File: config.mk
export PLATFORM = ihp-sg13g2
export DESIGN_NAME = mips_muldiv
export DESIGN_NICKNAME = d
export VERILOG_FILES = /design/src/rtl/mips_muldiv_pkg.sv /design/src/rtl/mips_muldiv.sv
export SDC_FILE = /design/constraint.sdc
export NUM_CORES = 1
export LEC_CHECK = 0
export ABC_AREA = 1
export BUFFER_PORTS_ARGS = -buffer_cell sg13g2_buf_2
export CAP_MARGIN = 30
export CORE_UTILIZATION = 60
export DETAILED_ROUTE_END_ITERATION = 6
export HOLD_SLACK_MARGIN = 0.15
export PLACE_DENSITY = 0.8
export SYNTH_ARGS = -nofsm -noshare
export SYNTH_HDL_FRONTEND = slang
export SYNTH_SLANG_ARGS = --single-unit
File: constraint.sdc
create_clock -name clk -period 5.1 [get_ports clk]
set_clock_uncertainty 0.05 [all_clocks]
set_input_delay 1.02 -clock clk [delete_from_list [all_inputs] [get_ports clk]]
set_output_delay 1.02 -clock clk [all_outputs]
set_load 0.03 [all_outputs]
File: src/rtl/mips_muldiv_pkg.sv
// Shared funct codes and FSM state type for the MIPS multiply/divide unit.
package mips_muldiv_pkg;

   localparam logic [5:0] FN_MFHI  = 6'd16;
   localparam logic [5:0] FN_MTHI  = 6'd17;
   localparam logic [5:0] FN_MFLO  = 6'd18;
   localparam logic [5:0] FN_MTLO  = 6'd19;
   localparam logic [5:0] FN_MULT  = 6'd24;
   localparam logic [5:0] FN_MULTU = 6'd25;
   localparam logic [5:0] FN_DIV   = 6'd26;
   localparam logic [5:0] FN_DIVU  = 6'd27;

   typedef enum logic [1:0] {
      MDU_IDLE,
      MDU_RUN,
      MDU_FIX
   } mdu_state_e;

endpackage

File: src/rtl/mips_muldiv.sv
// Iterative one-bit-per-cycle multiply/divide unit that owns HI/LO.
// Multiply and divide share a single 2*WIDTH working register and counter.
module mips_muldiv #(
   parameter int unsigned WIDTH = 32
) (
   input  logic             clk,
   input  logic             rst,
   input  logic             start,
   input  logic [5:0]       funct,
   input  logic [WIDTH-1:0] a,
   input  logic [WIDTH-1:0] b,
   output logic             busy,
   output logic             done,
   output logic             div_by_zero,
   output logic [WIDTH-1:0] hi,
   output logic [WIDTH-1:0] lo
);
   import mips_muldiv_pkg::*;

   localparam int unsigned W2 = 2 * WIDTH;
   localparam int unsigned CW = $clog2(WIDTH + 1);

   mdu_state_e       state_q;
   logic [CW-1:0]    cnt_q;
   logic [W2-1:0]    work_q;
   logic [WIDTH-1:0] opnd_q;
   logic [WIDTH-1:0] a_q;
   logic             is_div_q;
   logic             neg_q;
   logic             rneg_q;
   logic             dbz_q;
   logic [WIDTH-1:0] hi_q;
   logic [WIDTH-1:0] lo_q;
   logic             done_q;
   logic             dbz_out_q;

   logic             is_mul_c;
   logic             is_div_c;
   logic             is_signed_c;
   logic [WIDTH-1:0] a_mag_c;
   logic [WIDTH-1:0] b_mag_c;
   logic [WIDTH:0]   mul_sum_c;
   logic [WIDTH:0]   div_diff_c;
   logic [W2-1:0]    work_d;
   logic [W2-1:0]    prod_fix_c;
   logic [WIDTH-1:0] quo_fix_c;
   logic [WIDTH-1:0] rem_fix_c;

   // Decode, operand magnitudes, per-cycle iteration step and sign fix-up.
   always_comb begin
      is_mul_c    = (funct == FN_MULT) || (funct == FN_MULTU);
      is_div_c    = (funct == FN_DIV)  || (funct == FN_DIVU);
      is_signed_c = (funct == FN_MULT) || (funct == FN_DIV);
      a_mag_c     = (is_signed_c && a[WIDTH-1]) ? -a : a;
      b_mag_c     = (is_signed_c && b[WIDTH-1]) ? -b : b;

      mul_sum_c  = {1'b0, work_q[W2-1:WIDTH]} + {1'b0, opnd_q};
      div_diff_c = work_q[W2-1:WIDTH-1] - {1'b0, opnd_q};

      work_d = work_q;
      if (is_div_q) begin
         // A clear top bit means the shifted remainder covered the divisor.
         if (!div_diff_c[WIDTH]) begin
            work_d = {div_diff_c[WIDTH-1:0], work_q[WIDTH-2:0], 1'b1};
         end else begin
            work_d = {work_q[W2-2:0], 1'b0};
         end
      end else if (work_q[0]) begin
         work_d = {mul_sum_c, work_q[WIDTH-1:1]};
      end else begin
         work_d = {1'b0, work_q[W2-1:1]};
      end

      prod_fix_c = neg_q  ? -work_q : work_q;
      quo_fix_c  = neg_q  ? -work_q[WIDTH-1:0]  : work_q[WIDTH-1:0];
      rem_fix_c  = rneg_q ? -work_q[W2-1:WIDTH] : work_q[W2-1:WIDTH];
   end

   // Control FSM, working register and HI/LO.
   always_ff @(posedge clk) begin
      if (rst) begin
         state_q   <= MDU_IDLE;
         cnt_q     <= '0;
         work_q    <= '0;
         opnd_q    <= '0;
         a_q       <= '0;
         is_div_q  <= 1'b0;
         neg_q     <= 1'b0;
         rneg_q    <= 1'b0;
         dbz_q     <= 1'b0;
         hi_q      <= '0;
         lo_q      <= '0;
         done_q    <= 1'b0;
         dbz_out_q <= 1'b0;
      end else begin
         done_q    <= 1'b0;
         dbz_out_q <= 1'b0;
         case (state_q)
            MDU_IDLE: begin
               if (start) begin
                  if (is_mul_c || is_div_c) begin
                     // Multiplier (or dividend) sits in the low half of work.
                     work_q   <= {{WIDTH{1'b0}}, (is_div_c ? a_mag_c : b_mag_c)};
                     opnd_q   <= is_div_c ? b_mag_c : a_mag_c;
                     a_q      <= a;
                     is_div_q <= is_div_c;
                     neg_q    <= is_signed_c && (a[WIDTH-1] ^ b[WIDTH-1]);
                     rneg_q   <= is_signed_c && a[WIDTH-1];
                     dbz_q    <= is_div_c && (b == '0);
                     cnt_q    <= CW'(WIDTH);
                     state_q  <= MDU_RUN;
                  end else if (funct == FN_MTHI) begin
                     hi_q <= a;
                  end else if (funct == FN_MTLO) begin
                     lo_q <= a;
                  end
               end
            end
            MDU_RUN: begin
               work_q <= work_d;
               cnt_q  <= cnt_q - CW'(1);
               if (cnt_q == CW'(1)) begin
                  state_q <= MDU_FIX;
               end
            end
            MDU_FIX: begin
               if (!is_div_q) begin
                  hi_q <= prod_fix_c[W2-1:WIDTH];
                  lo_q <= prod_fix_c[WIDTH-1:0];
               end else if (dbz_q) begin
                  hi_q <= a_q;
                  lo_q <= '1;
               end else begin
                  hi_q <= rem_fix_c;
                  lo_q <= quo_fix_c;
               end
               done_q    <= 1'b1;
               dbz_out_q <= is_div_q && dbz_q;
               state_q   <= MDU_IDLE;
            end
            default: state_q <= MDU_IDLE;
         endcase
      end
   end

   assign busy        = (state_q != MDU_IDLE);
   assign done        = done_q;
   assign div_by_zero = dbz_out_q;
   assign hi          = hi_q;
   assign lo          = lo_q;

endmodule

==> results.toml, run 1 <==
[clocking]
h-tree-depth = 2
cts_root_buffer = "sg13g2_buf_8"
cts.hold.buffers_added = 0
insertion_delay_ns = 0.31
clkTransAtPathRegs_ns = 0.03
cts_buffers = 31
cts_resized = 0
cts_buffer_depth = 3
postCtsSetupRepairBufs = 0
cts_num_sinks = 206
cts_tree = "done"

[floorplanning]
fp.dieW_um = 272
core_region_area_um2 = 55500
tap-cell-count = 0
die_area_um2 = 74000
dieHeight_um = 272
initial_utilization_pct = 60.8
floorplan.io_pins = 140
floorplan.rows = 62

[sta]
timing_worst_slew_pin_value_ns = 0.410
timing_hold_violations_final = 0
pins_over_their_fanout_limit = 0
slew_headroom_pct = 83.6
timing.final.crit_period_ns = 4.36
rsz0062_at_grt = "no"
totalNegativeSetupSlack_ns = 0
final.period_utilization_pct = 85.4
timing.final.ws_setup_ns = 0.745
setup_viol = 0
fmax_ghz = 0.230
drv_slew = 0
final.hold.worst_slack_ns = 0.245

[worst_setup_path]
cp_num_buf_inv = 7
worst-endpoint-required_ns = 5.23
crit_arrival_ns = 4.49
path_common_cell = "sg13g2_nor2_2"
cp-end-kind = "register"
path_class = "reg2reg"
critical_path_start_type = "register"
crit_slowest_cell = "sg13g2_dfrbpq_1"
worst_path_largest_cell_delay_ns = 0.24
timing.reg2reg.worst_path_depth = 38
largest_delay_contributor_family_on_the_critical_path = "simple AND/OR/NAND/NOR gates"
critical_path.max_fanout = 8
critical_path_depth = 38

[grt]
grt_use_metal3_pct = 23.8
number_of_antenna_violations_at_the_first_check_in_global_routing = 0
first_pass_grt_wire_length_um = 136000
globalRouteTotalUtil_pct = 15.9
globalRouteOverflowTotal = 0
grt_max_degree = 9
grt_util_metal2_pct = 38.7
global_route.usage.metal4_pct = 2.70
globalRoute.busiestLayer = "Metal2"
grt_pass1_vias = 18815

[final_layout]
commonest_cells_after_routing_fill_and_taps_aside = "396 x sg13g2_nand2_1, 383 x sg13g2_a21oi_1, 299 x sg13g2_o21ai_1, 254 x sg13g2_inv_1, 244 x sg13g2_buf_1"
layout.cells.most_common = "sg13g2_nand2_1"
stdcell_count = 3105
insertedDiodeCount = 0
final_net_count = 3177
final_layout_size_suffix_gt1_share_pct = 9.60
area_growth_syn_to_layout_pct = 7.31

[placement]
placement.io_buffers = 139
place.gp.congestion = 0.579
detailedPlace.worstSlack_ns = 0.613
placed_cells_incl_taps = 3071
hpwlAfterDp_um = 76100

[min_path]
worstHoldPathCells = 2
holdCritPathClass = "reg2reg"

[drt]
antenna_violating_nets_post_route = 0
vias = 20556
route.detailed.vias_per_inst = 6.62
remaining_routing_drc_violations = 0
drt_first_iter_violations = 2092
route.final.wire_length_um = 92000
wl_per_cell_um = 29.6
first_pass_iters = 5

[power]
pwr_density_cell_nw_per_um2 = 113
power_leakage_nw = 1360
vdd_ir_drop_max_uv = 5420

[synthesis]
total_of_warnings_raised_by_yosys = 1
synthesized_area_um2 = 33700
post_synthesis_sequential_area_ratio_pct = 29.9
count_of_distinct_cell_types_in_the_synthesized_netlist = 37
synth_seq_cells = 206
avgSynthCellArea_um2 = 12.2
netlist_instances = 2752

[run_status]
run_status = "finished clean"

[job]
timing.max_cap.violations = 0
cells by family (layout without fill, tap and decap cells):
| family | after synthesis | after routing | synth area share [%] |
|---|---|---|---|
| flip-flops | 206 | 206 | 29.9 |
| AND/OR/NAND/NOR | 1017 | 1017 | 24.6 |
| XOR/XNOR | 122 | 122 | 5.25 |
| buffers and inverters | 574 | 722 | 15.9 |
| other | 1 | 206 | 0.0215 |
| AO/OA/AOI/OAI | 832 | 832 | 24.3 |
Yosys cell counts (all sizes together):
master / n / area (um2)
dfrbpq: 206 / 10100
nand2b: 50 / 459
nand3b: 18 / 229
inv: 305 / 1900
a22oi: 28 / 304
nor4: 1 / 10.9
xnor2: 89 / 1290
tiehi: 1 / 7.26
a221oi: 74 / 1070
nor2: 271 / 2080
nand4: 5 / 54.4
or2: 3 / 29.0
and2: 4 / 36.3
a21oi: 393 / 3620
a21o: 38 / 483
nor3: 55 / 543
nand2: 421 / 3150
nor2b: 23 / 209
nand3: 166 / 1510
buf: 267 / 3420
xor2: 33 / 479
dlygate4sd2: 2 / 29.0
o21ai: 299 / 2710
worst min-delay path: stages, from the launching register on:
cell	delay, ns
sg13g2_dfrbpq_1	0.16
sg13g2_inv_1	0.04
sg13g2_a21oi_1	0.05
registers in the layout (all words and copies together), names as in the netlist, 2 cells and up:
name and count:
a_q 32, cnt_q 6, hi 32, lo 32
opnd_q 32, state_q 2, work_q 64
routing by layer:
metal | part of all wire, % | routed length [um] | vias to the layer above
Metal1 | - | - | 9736
Metal3 | 42 | 38300 | 1482
Metal5 | 0.75 | 691 | -
Metal2 | 45 | 41400 | 9283
Metal4 | 13 | 11600 | 55
stage by stage:
step	power, mW	cell area (um2)	util [%]
after global placement	2.72	34800	62.7
after floorplan	2.64	35200	-
final	4.11	36200	65.2
after detailed placement	2.74	34800	62.7
after CTS	4.08	36200	65.2
after global routing	4.20	36200	65.2
power breakdown:
part | internal (mW) | total, mW | switching, mW
clock | 0.865 | 1.37 | 0.501
sequential | 2.23 | 2.25 | 0.0208
combinational | 0.141 | 0.485 | 0.344
total | 3.24 | 4.11 | 0.866
worst paths after layout:
path / slack [ns] / startpoint / endpoint
worst max register to register: 0.74 / work_q[1]$_SDFFE_PP0P_ / hi[22]$_SDFFE_PP0P_
worst max-delay path: 0.74 / work_q[1]$_SDFFE_PP0P_ / hi[22]$_SDFFE_PP0P_
worst min register to register: 0.25 / a_q[20]$_SDFFE_PP0P_ / a_q[20]$_SDFFE_PP0P_
worst min-delay path: 0.25 / a_q[20]$_SDFFE_PP0P_ / a_q[20]$_SDFFE_PP0P_
layout make-up:
cell class,instances,area [um2]
tie,206,1500
inverter,305,1900
fill,3034,19300
clock buffer,33,1390
clock inverter,1,7.26
sequential,206,10100
multi-input combinational,1971,18300
timing repair buffer,383,3030
No activity file was read; power rests on OpenSTA's default activity.
==> inputs of run 2 (changes only) <==
- BUFFER_PORTS_ARGS: -buffer_cell sg13g2_buf_2 -> not set
- CTS_CLUSTER_SIZE: not set -> 8
- DONT_BUFFER_PORTS: not set -> 1
- PLACE_DENSITY: 0.8 -> 0.77
==> results.toml, run 2 (synthesized netlist as in run 1, its figures left out) <==
[floorplanning]
die_area_um2 = 74000
floorplan.io_pins = 140
floorplan.rows = 62
fp.dieW_um = 272
dieHeight_um = 272
initial_utilization_pct = 60.8
tap-cell-count = 0
core_region_area_um2 = 55500

[final_layout]
stdcell_area_um2 = 34800
final_layout_size_suffix_gt1_share_pct = 5.40
multi_input_area_um2 = 18300
area_growth_syn_to_layout_pct = 3.14
final_net_count = 3018
largest_register_ffs = 64
layout.cells.most_common = "sg13g2_nand2_1"
fin_util_pct = 62.7
commonest_cells_after_routing_fill_and_taps_aside = "396 x sg13g2_nand2_1, 383 x sg13g2_a21oi_1, 299 x sg13g2_o21ai_1, 254 x sg13g2_inv_1, 240 x sg13g2_nor2_1"
regArea_um2 = 10100
max_flop_register = "work_q"
filler_cell_count = 3117
insertedDiodeCount = 0

[grt]
grt_max_degree = 122
globalRouteOverflowTotal = 0
globalRouteTotalUtil_pct = 15.8
grt_pass1_vias = 18320
number_of_antenna_violations_at_the_first_check_in_global_routing = 0
first_pass_grt_wire_length_um = 134000

[placement]
dpl-instance-area_um2 = 33400
placement.io_buffers = 0
hpwlAfterDp_um = 75000
detailedPlace.worstSlack_ns = 0.721
place.gp.congestion = 0.575

[sta]
drv_slew = 0
timing.final.crit_period_ns = 4.44
timing.final.ws_setup_ns = 0.662
timing_worst_slew_pin_value_ns = 0.533
setup_viol = 0
totalNegativeSetupSlack_ns = 0
pins_over_their_fanout_limit = 0
timing_hold_violations_final = 0
rsz0062_at_grt = "no"
fmax_ghz = 0.225
final.period_utilization_pct = 87.0
slew_headroom_pct = 78.8

[worst_setup_path]
cp-end-kind = "register"
setup_slack_of_the_most_critical_reg_to_reg_path_ns = 0.66
crit_slowest_cell = "sg13g2_dfrbpq_1"
crit_arrival_ns = 4.56
worst-endpoint-required_ns = 5.22
path_common_cell = "sg13g2_nor2_2"
path_class = "reg2reg"
critical_path.max_fanout = 8
worst_path_largest_cell_delay_ns = 0.29
critical_path_start_type = "register"

[power]
vdd_ir_drop_max_uv = 4250
power_leakage_nw = 1420
pwr_density_cell_nw_per_um2 = 116

[clocking]
h-tree-depth = 2
clkTransAtPathRegs_ns = 0.03
cts_num_sinks = 206
insertion_delay_ns = 0.31
cts_buffer_depth = 3
cts_buffers = 31
cts_resized = 0
cts.hold.buffers_added = 0
cts_tree = "done"
postCtsSetupRepairBufs = 0
cts_root_buffer = "sg13g2_buf_8"

[drt]
route.final.wire_length_um = 91400
first_pass_iters = 5
antenna_violating_nets_post_route = 0
remaining_routing_drc_violations = 0
wl_per_cell_um = 31.0
route.detailed.vias_per_inst = 6.78
drt_first_iter_violations = 2073
vias = 19971

[run_status]
run_status = "finished clean"

[job]
timing.max_cap.violations = 0

[min_path]
holdCritPathClass = "reg2reg"
[run 2: cell count changes in the layout (fill, tap and decap cells not counted), sizes merged]
cell,delta
buf,-159
[run 2: cell type report]
type | instances | area share (%)
multi-input combinational | 1971 | 52.5
sequential | 206 | 29.0
inverter | 305 | 5.46
timing repair buffer | 224 | 4.68
tie | 206 | 4.30
clock buffer | 33 | 3.99
clock inverter | 1 | 0.0209
[run 2: worst paths after layout]
| kind | start | endpoint | cells past startpoint |
|---|---|---|---|
| max reg2reg | work_q[0]$_SDFFE_PP0P_ | hi[13]$_SDFFE_PP0P_ | 39 |
| min reg2reg | a_q[13]$_SDFFE_PP0P_ | a_q[13]$_SDFFE_PP0P_ | 2 |
| min | a_q[13]$_SDFFE_PP0P_ | a_q[13]$_SDFFE_PP0P_ | 2 |
| max | work_q[0]$_SDFFE_PP0P_ | hi[13]$_SDFFE_PP0P_ | 39 |
[run 2: worst max-delay path, delay by kind of cell, from the launching register on]
| kind | cells | cell delay (ns) |
|---|---|---|
| AO/OA/AOI/OAI | 5 | 0.55 |
| flip-flops | 1 | 0.29 |
| AND/OR/NAND/NOR | 26 | 2.71 |
| buffers and inverters | 8 | 0.70 |
[run 2: power by group]
group          internal [mW]  switching, mW  total [mW]
Combinational          0.119          0.287       0.406
Clock                  0.865          0.505        1.37
Sequential              2.23         0.0319        2.26
Total                   3.22          0.824        4.04
[run 2: metrics by stage]
step	hold slack [ns]	power [mW]	instances
final	0.242	4.04	2946
after global routing	0.259	4.14	2946
after CTS	0.243	4.02	2946
after detailed placement	0.235	2.67	2912
after global placement	0.233	2.66	2912
after floorplan	0.219	2.64	2957
[run 2: layer usage]
layer	GRT usage (%)	vias up	routed length, um
Metal1	-	9419	-
Metal2	38.0	9174	41000
Metal3	23.8	1352	38500
Metal4	3.28	26	11800
Metal5	0	-	100
==> inputs of run 3 (changes only) <==
- RECOVER_POWER: not set -> 50
- SKIP_LAST_GASP: not set -> 1
==> results.toml, run 3 (synthesized netlist as in run 1, its figures left out) <==
[worst_setup_path]
worst-endpoint-required_ns = 5.22
critical_path.startpoint = "work_q[0]$_SDFFE_PP0P_"
timing.rr.end = "hi[13]$_SDFFE_PP0P_"
timing.reg2reg.worst_path_depth = 39
critical_path_depth = 39
cp_num_buf_inv = 8
setup_slack_of_the_most_critical_reg_to_reg_path_ns = 0.54
critical_path.max_fanout = 8
critical_path_start_type = "register"
path_class = "reg2reg"
path_common_cell = "sg13g2_nor2_2"
crit_arrival_ns = 4.68
critPathCapture = "hi[13]$_SDFFE_PP0P_"
crit_slowest_cell = "sg13g2_dfrbpq_1"
cp-end-kind = "register"
worst_path_largest_cell_delay_ns = 0.28
worst_r2r_startpoint = "work_q[0]$_SDFFE_PP0P_"
largest_delay_contributor_family_on_the_critical_path = "simple AND/OR/NAND/NOR gates"

[sta]
slew_headroom_pct = 81.7
pins_over_their_fanout_limit = 0
timing_worst_slew_pin_value_ns = 0.459
timing_hold_violations_final = 0
final.hold.worst_slack_ns = 0.242
drv_slew = 0
rsz0062_at_grt = "no"
totalNegativeSetupSlack_ns = 0
timing.final.crit_period_ns = 4.56
final.period_utilization_pct = 89.4
setup_viol = 0
fmax_ghz = 0.219

[final_layout]
largest_register_ffs = 64
filler_cell_count = 3120
insertedDiodeCount = 0
final_net_count = 3018
stdcell_count = 2946
area_growth_syn_to_layout_pct = 3.11
stdcell_area_um2 = 34800
layout.cells.most_common = "sg13g2_nand2_1"
final_layout_size_suffix_gt1_share_pct = 5.30
commonest_cells_after_routing_fill_and_taps_aside = "397 x sg13g2_nand2_1, 383 x sg13g2_a21oi_1, 299 x sg13g2_o21ai_1, 255 x sg13g2_inv_1, 241 x sg13g2_nor2_1"
max_flop_register = "work_q"

[floorplanning]
floorplan.rows = 62
die_area_um2 = 74000
initial_utilization_pct = 60.8
dieHeight_um = 272
core_region_area_um2 = 55500
fp.dieW_um = 272
tap-cell-count = 0
floorplan.io_pins = 140

[placement]
place.gp.congestion = 0.575
dpl-instance-area_um2 = 33400
placement.io_buffers = 0
hpwlAfterDp_um = 75000
placed_cells_incl_taps = 2912

[grt]
grt_max_degree = 122
globalRouteOverflowTotal = 0
number_of_antenna_violations_at_the_first_check_in_global_routing = 0
globalRouteTotalUtil_pct = 15.8
first_pass_grt_wire_length_um = 134000
grt_pass1_vias = 18320

[clocking]
cts_buffer_depth = 3
cts_num_sinks = 206
h-tree-depth = 2
cts_buffers = 31
cts_tree = "done"
cts_root_buffer = "sg13g2_buf_8"
insertion_delay_ns = 0.31
cts_resized = 0
cts.hold.buffers_added = 0
clkTransAtPathRegs_ns = 0.03
postCtsSetupRepairBufs = 0

[power]
vdd_ir_drop_max_uv = 4330
power_leakage_nw = 1420
power_mw = 4.04
pwr_density_cell_nw_per_um2 = 116

[run_status]
run_status = "finished clean"

[drt]
wl_metal3_um = 38300
remaining_routing_drc_violations = 0
metal4_wirelength_um = 12000
vias = 20023
first_pass_iters = 5
drt_first_iter_violations = 2074
antenna_violating_nets_post_route = 0
wl_per_cell_um = 31.0
metal2_length_um = 40900
route.detailed.vias_per_inst = 6.80
route.final.wire_length_um = 91400

[min_path]
holdCritPathClass = "reg2reg"

[job]
timing.max_cap.violations = 0
[run 3: cell types whose count changed in the layout (fill, tap and decap cells not counted)]
cell	delta
sg13g2_inv_1	+1
sg13g2_inv_4	-1
sg13g2_nand2_1	+1
sg13g2_nand2_2	-1
sg13g2_nor2_1	+1
sg13g2_nor2_2	-1
[run 3: stage by stage]
step	util (%)	setup slack (ns)
2_1_floorplan	-	1.20
3_3_place_gp	60.2	0.929
3_5_place_dp	60.2	0.721
4_1_cts	62.7	0.752
5_1_grt	62.7	0.145
6_report	62.7	0.540
[run 3: routing by layer]
| metal | part of all wire (%) | vias to the layer above | global-route usage [%] |
|---|---|---|---|
| Metal1 | - | 9415 | - |
| Metal2 | 45 | 9168 | 38.0 |
| Metal3 | 42 | 1409 | 23.8 |
| Metal4 | 13 | 31 | 3.28 |
| Metal5 | 0.21 | - | 0 |
[run 3: worst min path at each step]
stage	startpoint	end	slack (ns)	depth (start not counted)
after floorplan	a_q[10]$_SDFFE_PP0P_	a_q[10]$_SDFFE_PP0P_	0.22	2
after global placement	a_q[23]$_SDFFE_PP0P_	a_q[23]$_SDFFE_PP0P_	0.23	2
after detailed placement	a_q[28]$_SDFFE_PP0P_	a_q[28]$_SDFFE_PP0P_	0.24	2
after CTS	a_q[28]$_SDFFE_PP0P_	a_q[28]$_SDFFE_PP0P_	0.24	2
after global routing	a_q[14]$_SDFFE_PP0P_	a_q[14]$_SDFFE_PP0P_	0.26	2
final	a_q[13]$_SDFFE_PP0P_	a_q[13]$_SDFFE_PP0P_	0.24	2
[run 3: area by class of cell]
type | instances | area [um2] | area share [%]
flip-flops and latches | 206 | 10100 | 29.0
clock buffers | 33 | 1390 | 3.99
clock inverters | 1 | 7.26 | 0.0209
tie cells | 206 | 1500 | 4.30
multi-input cells | 1971 | 18300 | 52.5
inverters | 305 | 1890 | 5.44
repair buffers | 224 | 1630 | 4.68
[run 3: where the power goes]
part / total (mW) / internal, mW / switching [mW]
clock network: 1.37 / 0.865 / 0.505
registers: 2.26 / 2.23 / 0.0318
logic: 0.405 / 0.118 / 0.287
total: 4.04 / 3.22 / 0.823
[run 3: worst min-delay path, stage by stage, from the launching register on]
cell and delay, ns:
sg13g2_dfrbpq_1 0.17, sg13g2_inv_1 0.04, sg13g2_a21oi_1 0.05
